## config.mk

```make
export PLATFORM = ihp-sg13g2
export DESIGN_NAME = poly_sweep_ctrl
export DESIGN_NICKNAME = d
export VERILOG_FILES = /design/src/rtl/poly_sweep_pkg.sv /design/src/rtl/poly_sweep_ctrl_stats.sv /design/src/rtl/poly_sweep_ctrl.sv
export SDC_FILE = /design/constraint.sdc
export NUM_CORES = 1
export LEC_CHECK = 0
export ABC_AREA = 1
export BUFFER_PORTS_ARGS = -buffer_cell sg13g2_buf_2
export CAP_MARGIN = 20
export CORE_UTILIZATION = 30
export DETAILED_ROUTE_END_ITERATION = 10
export PLACE_DENSITY = 0.45
export SLEW_MARGIN = 30
export SYNTH_ARGS = -nofsm -noshare
export SYNTH_HDL_FRONTEND = slang
export SYNTH_SLANG_ARGS = --single-unit
```

## constraint.sdc

```tcl
create_clock -name clk -period 4.41 [get_ports clk]
set_input_delay 0.882 -clock clk [delete_from_list [all_inputs] [get_ports clk]]
set_output_delay 0.882 -clock clk [all_outputs]
set_load 0.1 [all_outputs]
```

## src/rtl/poly_sweep_pkg.sv

```systemverilog
`default_nettype none
// ============================================================================
// Module      : poly_sweep_pkg
// Description : Shared widths, FSM state encoding and DATA_W extremes for the
//               polynomial-evaluator sweep controller.
// Revision    : 1.0 - initial release
// ============================================================================
package poly_sweep_pkg;

    // Default widths of the evaluator interface and accumulator
    localparam int C_IN_W    = 4;
    localparam int C_DATA_W  = 19;
    localparam int C_SUM_W   = 32;
    localparam int C_TIMEOUT = 255;

    // Most-positive / most-negative values of a default-width result
    localparam logic signed [C_DATA_W-1:0] C_DATA_MAX = {1'b0, {(C_DATA_W-1){1'b1}}};
    localparam logic signed [C_DATA_W-1:0] C_DATA_MIN = {1'b1, {(C_DATA_W-1){1'b0}}};

    // Sweep FSM state encoding
    typedef logic [2:0] state_t;
    localparam state_t ST_IDLE    = 3'd0;
    localparam state_t ST_SETUP   = 3'd1;
    localparam state_t ST_REQ     = 3'd2;
    localparam state_t ST_CAPTURE = 3'd3;
    localparam state_t ST_RELEASE = 3'd4;
    localparam state_t ST_FINISH  = 3'd5;
    localparam state_t ST_ERROR   = 3'd6;

endpackage
`default_nettype wire

```

## src/rtl/poly_sweep_ctrl_stats.sv

```systemverilog
`default_nettype none
// ============================================================================
// Module      : sweep_stats
// Description : Registered running max/min (with the index of the first
//               occurrence), wrap-around sum and sample count.
// Revision    : 1.0 - initial release
// ============================================================================
module sweep_stats
    import poly_sweep_pkg::*;
#(
    parameter int DATA_W = C_DATA_W,
    parameter int SUM_W  = C_SUM_W,
    parameter int IDX_W  = 3 * C_IN_W
) (
    input  logic                     clk,
    input  logic                     rst,
    input  logic                     clear,
    input  logic                     valid,
    input  logic signed [DATA_W-1:0] data,
    input  logic        [IDX_W-1:0]  idx,
    output logic signed [DATA_W-1:0] max_val,
    output logic signed [DATA_W-1:0] min_val,
    output logic        [IDX_W-1:0]  max_idx,
    output logic        [IDX_W-1:0]  min_idx,
    output logic signed [SUM_W-1:0]  sum,
    output logic        [IDX_W:0]    count
);

    localparam logic signed [DATA_W-1:0] C_POS = {1'b0, {(DATA_W-1){1'b1}}};
    localparam logic signed [DATA_W-1:0] C_NEG = {1'b1, {(DATA_W-1){1'b0}}};

    logic signed [SUM_W-1:0] w_data_ext;

    // Sign-extend the result into the accumulator width
    always_comb begin
        w_data_ext = {{(SUM_W-DATA_W){data[DATA_W-1]}}, data};
    end

    // Clear to the identity values, otherwise fold in each valid sample;
    // strict compares keep the earliest index on ties
    always_ff @(posedge clk or posedge rst) begin
        if (rst) begin
            max_val <= C_NEG;
            min_val <= C_POS;
            max_idx <= '0;
            min_idx <= '0;
            sum     <= '0;
            count   <= '0;
        end else if (clear) begin
            max_val <= C_NEG;
            min_val <= C_POS;
            max_idx <= '0;
            min_idx <= '0;
            sum     <= '0;
            count   <= '0;
        end else if (valid) begin
            if (data > max_val) begin
                max_val <= data;
                max_idx <= idx;
            end
            if (data < min_val) begin
                min_val <= data;
                min_idx <= idx;
            end
            sum   <= sum + w_data_ext;
            count <= count + (IDX_W+1)'(1);
        end
    end

endmodule
`default_nettype wire

```

## src/rtl/poly_sweep_ctrl.sv

```systemverilog
`default_nettype none
// ============================================================================
// Module      : poly_sweep_ctrl
// Description : Drives every operand combination through the polynomial
//               evaluator via its en/done handshake and reduces the results
//               to running statistics. Sticky err on evaluator timeout.
// Revision    : 1.0 - initial release
// ============================================================================
module poly_sweep_ctrl
    import poly_sweep_pkg::*;
#(
    parameter int IN_W    = C_IN_W,
    parameter int DATA_W  = C_DATA_W,
    parameter int SUM_W   = C_SUM_W,
    parameter int TIMEOUT = C_TIMEOUT
) (
    input  logic                       clk,
    input  logic                       rst,
    input  logic                       start,
    output logic                       busy,
    output logic                       sweep_done,
    output logic                       err,
    output logic                       ev_en,
    output logic        [IN_W-1:0]     ev_in0,
    output logic        [IN_W-1:0]     ev_in1,
    output logic        [IN_W-1:0]     ev_in2,
    input  logic                       ev_done,
    input  logic signed [DATA_W-1:0]   ev_out,
    output logic signed [DATA_W-1:0]   max_val,
    output logic signed [DATA_W-1:0]   min_val,
    output logic        [3*IN_W-1:0]   max_idx,
    output logic        [3*IN_W-1:0]   min_idx,
    output logic signed [SUM_W-1:0]    sum,
    output logic        [3*IN_W:0]     count
);

    localparam int IDX_W = 3 * IN_W;
    localparam int TO_W  = (TIMEOUT > 1) ? $clog2(TIMEOUT + 1) : 1;
    // Value of the wait counter in the last REQ cycle before timing out
    localparam logic [TO_W-1:0]  C_TO_LAST  = TO_W'((TIMEOUT > 0) ? TIMEOUT - 1 : 0);
    localparam logic [IDX_W-1:0] C_IDX_LAST = '1;

    state_t                    r_state;
    logic        [IDX_W-1:0]   r_idx;
    logic        [TO_W-1:0]    r_wait;
    logic signed [DATA_W-1:0]  r_cap;
    logic                      r_err;
    logic                      r_arm;

    logic                      w_accept;
    logic                      w_timeout;
    logic                      w_capture;

    // Start is accepted only in IDLE and only once start has been seen low
    // since the previous sweep, so a held or late start never re-triggers
    always_comb begin
        w_accept  = (r_state == ST_IDLE) && start && r_arm;
        w_timeout = (TIMEOUT != 0) && (r_wait == C_TO_LAST);
        w_capture = (r_state == ST_CAPTURE);
    end

    // Sweep FSM, point index, timeout counter and result capture
    always_ff @(posedge clk or posedge rst) begin
        if (rst) begin
            r_state <= ST_IDLE;
            r_idx   <= '0;
            r_wait  <= '0;
            r_cap   <= '0;
            r_err   <= 1'b0;
            r_arm   <= 1'b1;
        end else begin
            if (w_accept) begin
                r_arm <= 1'b0;
            end else if ((r_state != ST_IDLE) && start) begin
                r_arm <= 1'b0;
            end else if (!start) begin
                r_arm <= 1'b1;
            end

            case (r_state)
                ST_IDLE: begin
                    if (w_accept) begin
                        r_state <= ST_SETUP;
                        r_idx   <= '0;
                        r_err   <= 1'b0;
                    end
                end
                ST_SETUP: begin
                    r_wait  <= '0;
                    r_state <= ST_REQ;
                end
                ST_REQ: begin
                    if (ev_done) begin
                        r_cap   <= ev_out;
                        r_state <= ST_CAPTURE;
                    end else if (w_timeout) begin
                        r_err   <= 1'b1;
                        r_state <= ST_ERROR;
                    end else begin
                        r_wait  <= r_wait + TO_W'(1);
                    end
                end
                ST_CAPTURE: begin
                    r_state <= ST_RELEASE;
                end
                ST_RELEASE: begin
                    if (!ev_done) begin
                        if (r_idx == C_IDX_LAST) begin
                            r_state <= ST_FINISH;
                        end else begin
                            r_idx   <= r_idx + IDX_W'(1);
                            r_state <= ST_SETUP;
                        end
                    end
                end
                ST_FINISH: begin
                    r_state <= ST_IDLE;
                end
                ST_ERROR: begin
                    r_state <= ST_IDLE;
                end
                default: begin
                    r_state <= ST_IDLE;
                end
            endcase
        end
    end

    // Decoded outputs; ev_en follows the state register so reset drops it at once
    always_comb begin
        busy       = (r_state != ST_IDLE);
        sweep_done = (r_state == ST_FINISH) || (r_state == ST_ERROR);
        err        = r_err;
        ev_en      = (r_state == ST_REQ);
        ev_in0     = r_idx[3*IN_W-1:2*IN_W];
        ev_in1     = r_idx[2*IN_W-1:IN_W];
        ev_in2     = r_idx[IN_W-1:0];
    end

    sweep_stats #(
        .DATA_W (DATA_W),
        .SUM_W  (SUM_W),
        .IDX_W  (IDX_W)
    ) u_stats (
        .clk     (clk),
        .rst     (rst),
        .clear   (w_accept),
        .valid   (w_capture),
        .data    (r_cap),
        .idx     (r_idx),
        .max_val (max_val),
        .min_val (min_val),
        .max_idx (max_idx),
        .min_idx (min_idx),
        .sum     (sum),
        .count   (count)
    );

endmodule
`default_nettype wire

```

# Yosys cells after proc, flatten, opt, wreduce, memory -nomap -nowiden
# Index checks and enable logic that the tools add are counted.
# W data, S select, Z words.
dict set report word_totals {
  regBits 151
  inputBits 23
  out_inout_bits 123
  wordCells 89
}
dict set report op_classes {
  addsub 4
  magnitude_cmp 2
  n_eq_ne 16
  muxes 36
  reduce_logical 19
}
# operator n
set ops {}
lappend ops {{$mux W19} 6}
lappend ops {{$mux W12} 9}
lappend ops {{$mux W32} 2}
lappend ops {{$add A32 B19 Y32} 1}
lappend ops {{$mux W13} 2}
lappend ops {{$pmux W12 S2} 1}
lappend ops {{$gt A19 B19 Y1} 1}
lappend ops {{$lt A19 B19 Y1} 1}
lappend ops {{$mux W8} 2}
lappend ops {{$pmux W8 S2} 1}
lappend ops {{$mux W3} 5}
lappend ops {{$pmux W3 S5} 1}
lappend ops {{$add A13 B1 Y13 const B} 1}
lappend ops {{$add A12 B1 Y12 const B} 1}
lappend ops {{$eq A12 B12 Y1 const B} 1}
lappend ops {{$reduce_bool A2 Y1} 6}
lappend ops {{$eq A3 B3 Y1 const B} 3}
lappend ops {{$add A8 B1 Y8 const B} 1}
lappend ops {{$eq A8 B8 Y1 const B} 1}
lappend ops {{$ne A2 B2 Y1 const B} 4}
lappend ops {{$reduce_and A4 Y1} 2}
lappend ops {{$eq A3 B2 Y1 const B} 2}
lappend ops {{$mux W1} 6}
lappend ops {{$ne A3 B1 Y1 const B} 2}
lappend ops {{9 further kinds} 15}

# Logic depth before layout (Yosys ltp)
# Gate-level depths: netlist of the first run.
dict set report logic_depth {
  depth_word 5
  mapped_depth 34
  depth_no_buf 33
}

# Hierarchy
# A second synthesis of the first run with hierarchy kept.
dict set report unflattened {
  cells_unflattened 1108
  area_unflattened_um2 15447.3
}
# module n_inst cells_each area_per_inst_um2 seq_area_each_um2
set by_module_without_submodules {}
lappend by_module_without_submodules {sweep_stats 1 886 11564.6 5241.8}
lappend by_module_without_submodules {poly_sweep_ctrl 1 222 3882.7 2155.5}

# Worst setup path before layout of the first run
# No wires, ideal clock.
dict set report synth_path {
  kind {flip-flop to flip-flop}
  from {register u_stats.sum[3]}
  to {register u_stats.sum[27]}
  setup_time_ns 0.123
  t_arrival_ns 2.578
  t_required_ns 4.287
  slack_ns 1.709
  stages_incl_launch_ff 32
  n_path_buf 0
  period_less_slack_ns 2.701
  path_cell_list {dfrbpq_1 > inv_1 > nand2_2 > nand2_1 > nor2_2 > nand3_1 > nand2_2 > nand2_2 > nand2_2 > nand3_1 > nand2_2 > nand3_1 > nand2_2 > nand3_1 > nand2_2 > nand3_1 > nand2_2 > nand3_1 > nand2_2 > nand3_1 > nand2_2 > nand4_1 > nand2_2 > nand3_1 > nand2_2 > nand2_2 > nand2_2 > nand2_2 > o21ai_1 > nand2_1 > nand2_1 > o21ai_1}
}
dict set report synth_between {
  elab_chain_cells 3
}
# item line
set synth_lines {}
lappend synth_lines {{from (decl)} poly_sweep_ctrl_stats.sv:25} ;# output logic signed [SUM_W-1:0] sum,
lappend synth_lines {{from (signal assigned)} poly_sweep_ctrl_stats.sv:65} ;# sum <= sum + w_data_ext;
lappend synth_lines {{$add A32 B19 Y32} poly_sweep_ctrl_stats.sv:65}
lappend synth_lines {{$mux W32} poly_sweep_ctrl_stats.sv:56} ;# end else if (valid) begin
lappend synth_lines {{$mux W32} poly_sweep_ctrl_stats.sv:49} ;# end else if (clear) begin
# No other way between the ends. The select of a mux whose other input is x is not followed.
# A chain may end at the register's enable or synchronous reset.

# Final worst setup path of the first run
dict set report layout_path {
  from {register u_stats.sum[1]}
  to {register u_stats.sum[30]}
}
# The elaborated chain is that of the path after synthesis.

==> results of run 1 <==
==> power groups by stage <==
stage	registers, W	logic (W)	clock network [W]
2_1_floorplan	0.00343	0.00165	0
4_1_cts	0.00272	0.00302	0.00160
3_5_place_dp	0.00274	0.00301	0
3_3_place_gp	0.00274	0.00301	0
5_1_grt	0.00276	0.00327	0.00167
6_report	0.00271	0.00299	0.00158
==> final cells by class <==
type                            instances  area, sq um  area share [%]
Sequential cell                       151         7400            41.7
Multi-Input combinational cell        701         6130            34.5
Timing Repair Buffer                  204         1740            9.82
Clock buffer                           49         1500            8.47
Inverter                              164          927            5.22
Clock inverter                          9         49.0           0.276
==> sequential cells by signal, indices dropped and copies added, names as in the netlist <==
name / cells
u_stats.sum: 32
r_cap: 19
u_stats.max_val: 19
u_stats.min_val: 19
u_stats.count: 13
r_idx: 12
u_stats.max_idx: 12
u_stats.min_idx: 12
r_wait: 8
r_state: 3
err: 1
r_arm: 1
==> Yosys cell counts, types with 4 or more instances <==
cell type / instances
nand4_1: 10
buf_1: 30
xor2_1: 14
buf_8: 4
o21ai_1: 142
nand3b_1: 12
a21oi_1: 61
inv_1: 155
nand3_1: 48
nor3_1: 21
a22oi_1: 21
nand2b_1: 9
nor2b_1: 8
inv_2: 6
dfrbpq_1: 151
nand2_2: 30
and2_1: 6
nor2_1: 80
nand2_1: 218
nor4_1: 4
==> kinds of logic (layout without fill, tap and decap cells) <==
logic type,Yosys count,count (layout),share of synthesized area [%]
simple gates,455,455,25.2
compound gates,231,231,14.6
buf+inv,201,426,9.04
flops,151,151,49.7
xor+xnor,15,15,1.46
==> per-stage QoR <==
stage / util, % / std cells
2_1_floorplan: - / 1053
3_3_place_gp: 33.2 / 1220
3_5_place_dp: 33.2 / 1220
4_1_cts: 36.4 / 1278
5_1_grt: 36.4 / 1278
6_report: 36.4 / 1278
==> worst max-delay path, delay by kind of cell, from the launching register on <==
kind	cells	cell delay, ns
AOI/OAI and AO/OA	4	0.36
buffers and inverters	1	0.05
DFF	1	0.25
and+or+nand+nor	24	1.92
==> routing by layer <==
metal	vias up	wire (um)
Metal3	47	17100
Metal2	3409	18700
Metal4	0	210
Metal1	3965	-
Metal5	-	0
==> final timing paths <==
path	startpoint	endpoint	slack [ns]	cells past startpoint
max in group asynchronous	rst	r_cap[6]$_DFFE_PP0P_	2.66	5
max	u_stats.sum[1]$_DFFE_PP0P_	u_stats.sum[30]$_DFFE_PP0P_	1.72	29
min	u_stats.max_idx[3]$_DFFE_PP0P_	u_stats.max_idx[3]$_DFFE_PP0P_	0.29	2
min reg2reg	u_stats.max_idx[3]$_DFFE_PP0P_	u_stats.max_idx[3]$_DFFE_PP0P_	0.29	2
max reg2reg	u_stats.sum[1]$_DFFE_PP0P_	u_stats.sum[30]$_DFFE_PP0P_	1.72	29
min in group asynchronous	rst	u_stats.min_val[17]$_DFFE_PP1P_	0.93	2
==> flow_summary.ini, run 1 <==
[run_status]
status = complete, but fails checks
violations = fanout limit

[logic_synthesis]
seq_area_frac_synth_pct = 49.7
ys_types = 31
synth-main-ff-cell = dfrbpq_1
ys_warn_count = 1
synth-seq-cells = 151
synth.top_cell.area_share_pct = 49.7
avgSynthCellArea_sq_um = 14.1
synthCells = 1053
syn-num-nets = 1076
synth_area_sq_um = 14900
yosys-top-cells-area = dfrbpq_1, nand2_1, o21ai_1
synth_top_area_cell = dfrbpq_1

[setup_path]
crit_path_top_delay_cell = dfrbpq_1
arrival_ns = 2.95
worstSetupEndpointType = flip-flop
cp-start-kind = flip-flop
cp.required_ns = 4.67
critPathKind = flip-flop to flip-flop
crit_fanout = 4
max_stage_delay_ns = 0.25

[place]
dp_slack_ns = 1.71
gp_congestion = 0.505
io_buffers = 145
hpwl_mm = 28.5
placed_cell_area_sq_um = 16200

[layout]
finalNetCount = 1294
syn_to_final_growth_pct = 19.4
final_common_cell = nand2_1
diodes = 0
drive_gt1_share_pct = 18.9
fin_area_sq_um = 17800
layout_common_cells = nand2_1, inv_1, dfrbpq_1
fillers = 3241

[grt]
grt_use_metal2_pct = 16.6
grt-ovfl-total = 0
first_global_vias = 8002
grt_pass1_wl_mm = 55.0
use_metal3_pct = 12.5
grt_usage_pct = 7.20
busiest_layer = Metal2
grt_use_metal4_pct = 0
grt_max_degree = 17
antenna_found_initial = 0

[clock_tree]
cts-root-buf = buf_8
cts_setup_buffers = 0
cts_buffer_depth = 3
numCtsBuffers = 49
cts-htree-levels = 5
clk_latency_ns = 0.37
cts_tree = built
cts-resized-gates = 0
cts_sinks = 151
ctsHoldBuffers = 0
clk_pin_slew_ns = 0.03

[power]
pwr-share-clk_pct = 21.7
swShare_pct = 41.5
ir_drop_uv = 6400
p_switching_w = 0.00302
power_frac_seq_pct = 37.3
power_density_nw_per_um2 = 410
internal_power_w = 0.00425
totalPowerFinal_w = 0.00728
pwr-share-comb_pct = 41.1
leakage_nw = 2010

[floorplan]
die_area_sq_um = 66400
die_w_um = 258
tap_cells = 0
core_region_area_sq_um = 48700
dieHeight_um = 258
pin_count = 146
initial_core_util_pct = 30.5
rows = 58

[timing]
hold_violations = 0
worst_pin_slew_ns = 0.359
finalCriticalPeriod_ns = 2.69
setup_viol = 0
slew_viol_final = 0
drv_fanout = 1
slew_headroom_pct = 85.7
fin_crit_sh_pct = 61.1
setup_slack_ns = 1.72
clock.fmax_ghz = 0.371
grt_setup_unrepaired = false
whs_ns = 0.290
finalClockSkew_ns = 0.00763
tns_ns = 0

[detailed_routing]
drt-initial-drc-count = 339
drcViolationCount = 0
routed_wl_mm = 36.0
ant_nets = 0
num_vias = 7421
drt_pass1_iterations = 4
wire_per_inst_um = 28.2
post_drt_via_cell_ratio = 5.81

[job]
cap_violations = 0

[hold_path]
hp-class = flip-flop to flip-flop
(Power assumes the default switching activity.)
==> inputs of run 2 (changes only) <==
PLACE_DENSITY = 0.47   (was 0.45)
clock period = 2.3 ns   (was 4.41 ns; I/O delays follow)
==> run 2 against run 1 <==
Compared with the run above: the flow finishes with violations (fanout limit, setup timing); clock skew grew 0.0030 ns; non-clock buffer count grew 193; power grew 110%; clock power grew 94%; largest cell class unchanged; largest power group unchanged.
==> flow_summary.ini, run 2 (synthesized netlist as in run 1, its figures left out) <==
[detailed_routing]
routed_wl_mm = 38.2
post_drt_via_cell_ratio = 5.49
drt-initial-drc-count = 317
drcViolationCount = 0
wire_per_inst_um = 26.0
ant_nets = 0
drt_pass1_iterations = 4
dr_wl_metal4_um = 777
metal3RoutedLength_mm = 17.5
drt-metal2-wl_mm = 19.9
num_vias = 8078

[timing]
tns_ns = -1.38
finalClockSkew_ns = 0.0107
grt_setup_unrepaired = true
slew_headroom_pct = 83.4
setup_slack_ns = -0.253
worst_pin_slew_ns = 0.415
fin_crit_sh_pct = 111
slew_viol_final = 0
setup_viol = 10
drv_fanout = 1
clock.fmax_ghz = 0.392
finalCriticalPeriod_ns = 2.55
hold_violations = 0

[layout]
fin_util_pct = 40.1
syn_to_final_growth_pct = 31.4
fin_area_sq_um = 19500
final_common_cell = buf_1
layout_common_cells = buf_1, nand2_1, buf_2
finalNetCount = 1487
largest_register_ffs = 32
top_register = u_stats.sum
diodes = 0
drive_gt1_share_pct = 21.3
fillers = 3189
stdcell_count = 1471

[power]
ir_drop_uv = 28100
totalPowerFinal_w = 0.0151
power_density_nw_per_um2 = 773
leakage_nw = 1920

[job]
cap_violations = 0

[clock_tree]
cts-htree-levels = 5
cts_tree = built
cts_sinks = 151
clk_pin_slew_ns = 0.03
cts-root-buf = buf_8
clk_latency_ns = 0.38
numCtsBuffers = 49
cts_buffer_depth = 3

[floorplan]
pin_count = 146
core_region_area_sq_um = 48700
die_w_um = 258
rows = 58
tap_cells = 0
die_area_sq_um = 66400
initial_core_util_pct = 30.5
dieHeight_um = 258

[setup_path]
reg2reg_to = u_stats.sum[27]$_DFFE_PP0P_
r2r_slack_ns = -0.25
max_stage_delay_ns = 0.19
crit_top_cell = nand2_2
worstSetupEndpointType = flip-flop
cp.required_ns = 2.56
arrival_ns = 2.81
critPathKind = flip-flop to flip-flop
ff2ff_path_depth = 31
crit_fanout = 3
cp-start-kind = flip-flop
r2r_start = u_stats.sum[0]$_DFFE_PP0P_
crit_path_top_delay_cell = dfrbpq_2

[grt]
antenna_found_initial = 0
grt-ovfl-total = 0
grt_pass1_wl_mm = 59.1
grt_max_degree = 17
first_global_vias = 8615
grt_usage_pct = 7.72

[place]
hpwl_mm = 28.8
io_buffers = 145
gp_congestion = 0.501
dpl.cell_count = 1321
placed_cell_area_sq_um = 17200

[hold_path]
hp-class = input pin to flip-flop
hold_path_depth = 1
min_to = r_arm$_DFFE_PP1P_
hold_start = start

[run_status]
status = complete, but fails checks
violations = fanout limit, setup timing
-- run 2: cell count changes in the layout (fill, tap and decap cells not counted), sizes merged --
cell  change
buf     +193
-- run 2: layer usage --
layer   share of wire, %  vias up  global-route usage, %
Metal2                52     3621                   18.4
Metal3                46      102                   12.7
Metal4               2.0        2                  0.319
Metal5            0.0079        -                      0
Metal1                 -     4353                      -
-- run 2: cell type report --
class | instances | area [sq um] | area share [%]
Sequential cell | 151 | 7410 | 37.9
Multi-Input combinational cell | 701 | 6210 | 31.8
Clock buffer | 49 | 1500 | 7.70
Timing Repair Buffer | 397 | 3430 | 17.6
Clock inverter | 9 | 49.0 | 0.251
Inverter | 164 | 936 | 4.79
-- run 2: timing repair --
action / 4_1_cts / 5_1_grt
pin swaps: 7 / 14
setup endpoints to repair: 24 / 88
resized for setup: 9 / 35
hold buffers: 0 / 0
setup buffers: 123 / 24
gates cloned: 0 / 0
-- run 2: worst max path at each step --
stage	startpoint	endpoint	slack [ns]	cells after the start
2_1_floorplan	u_stats.sum[0]$_DFFE_PP0P_	u_stats.sum[27]$_DFFE_PP0P_	-0.35	31
3_3_place_gp	r_cap[3]$_DFFE_PP0P_	u_stats.sum[27]$_DFFE_PP0P_	-0.18	31
3_5_place_dp	r_cap[3]$_DFFE_PP0P_	u_stats.sum[27]$_DFFE_PP0P_	-0.23	31
4_1_cts	u_stats.sum[0]$_DFFE_PP0P_	u_stats.sum[27]$_DFFE_PP0P_	-0.14	31
5_1_grt	u_stats.sum[0]$_DFFE_PP0P_	u_stats.sum[30]$_DFFE_PP0P_	-0.48	29
6_report	u_stats.sum[0]$_DFFE_PP0P_	u_stats.sum[27]$_DFFE_PP0P_	-0.25	31
-- run 2: per-stage QoR --
step / hold slack (ns) / setup WS (ns)
5_1_grt: 0.144 / -0.477
4_1_cts: 0.167 / -0.141
3_3_place_gp: 0.281 / -0.183
3_5_place_dp: 0.282 / -0.227
6_report: 0.187 / -0.253
2_1_floorplan: 0.268 / -0.351
-- run 2: power breakdown --
| group | switching [W] | internal (W) |
|---|---|---|
| registers | 0.000512 | 0.00469 |
| clock network | 0.000987 | 0.00207 |
| logic | 0.00469 | 0.00215 |
| total | 0.00619 | 0.00891 |
-- run 2: worst max-delay path, delay by kind of cell, from the launching register on --
family,cells,cell delay (ns)
buffers and inverters,1,0.03
and+or+nand+nor,27,1.99
DFF,1,0.19
AOI/OAI and AO/OA,3,0.24
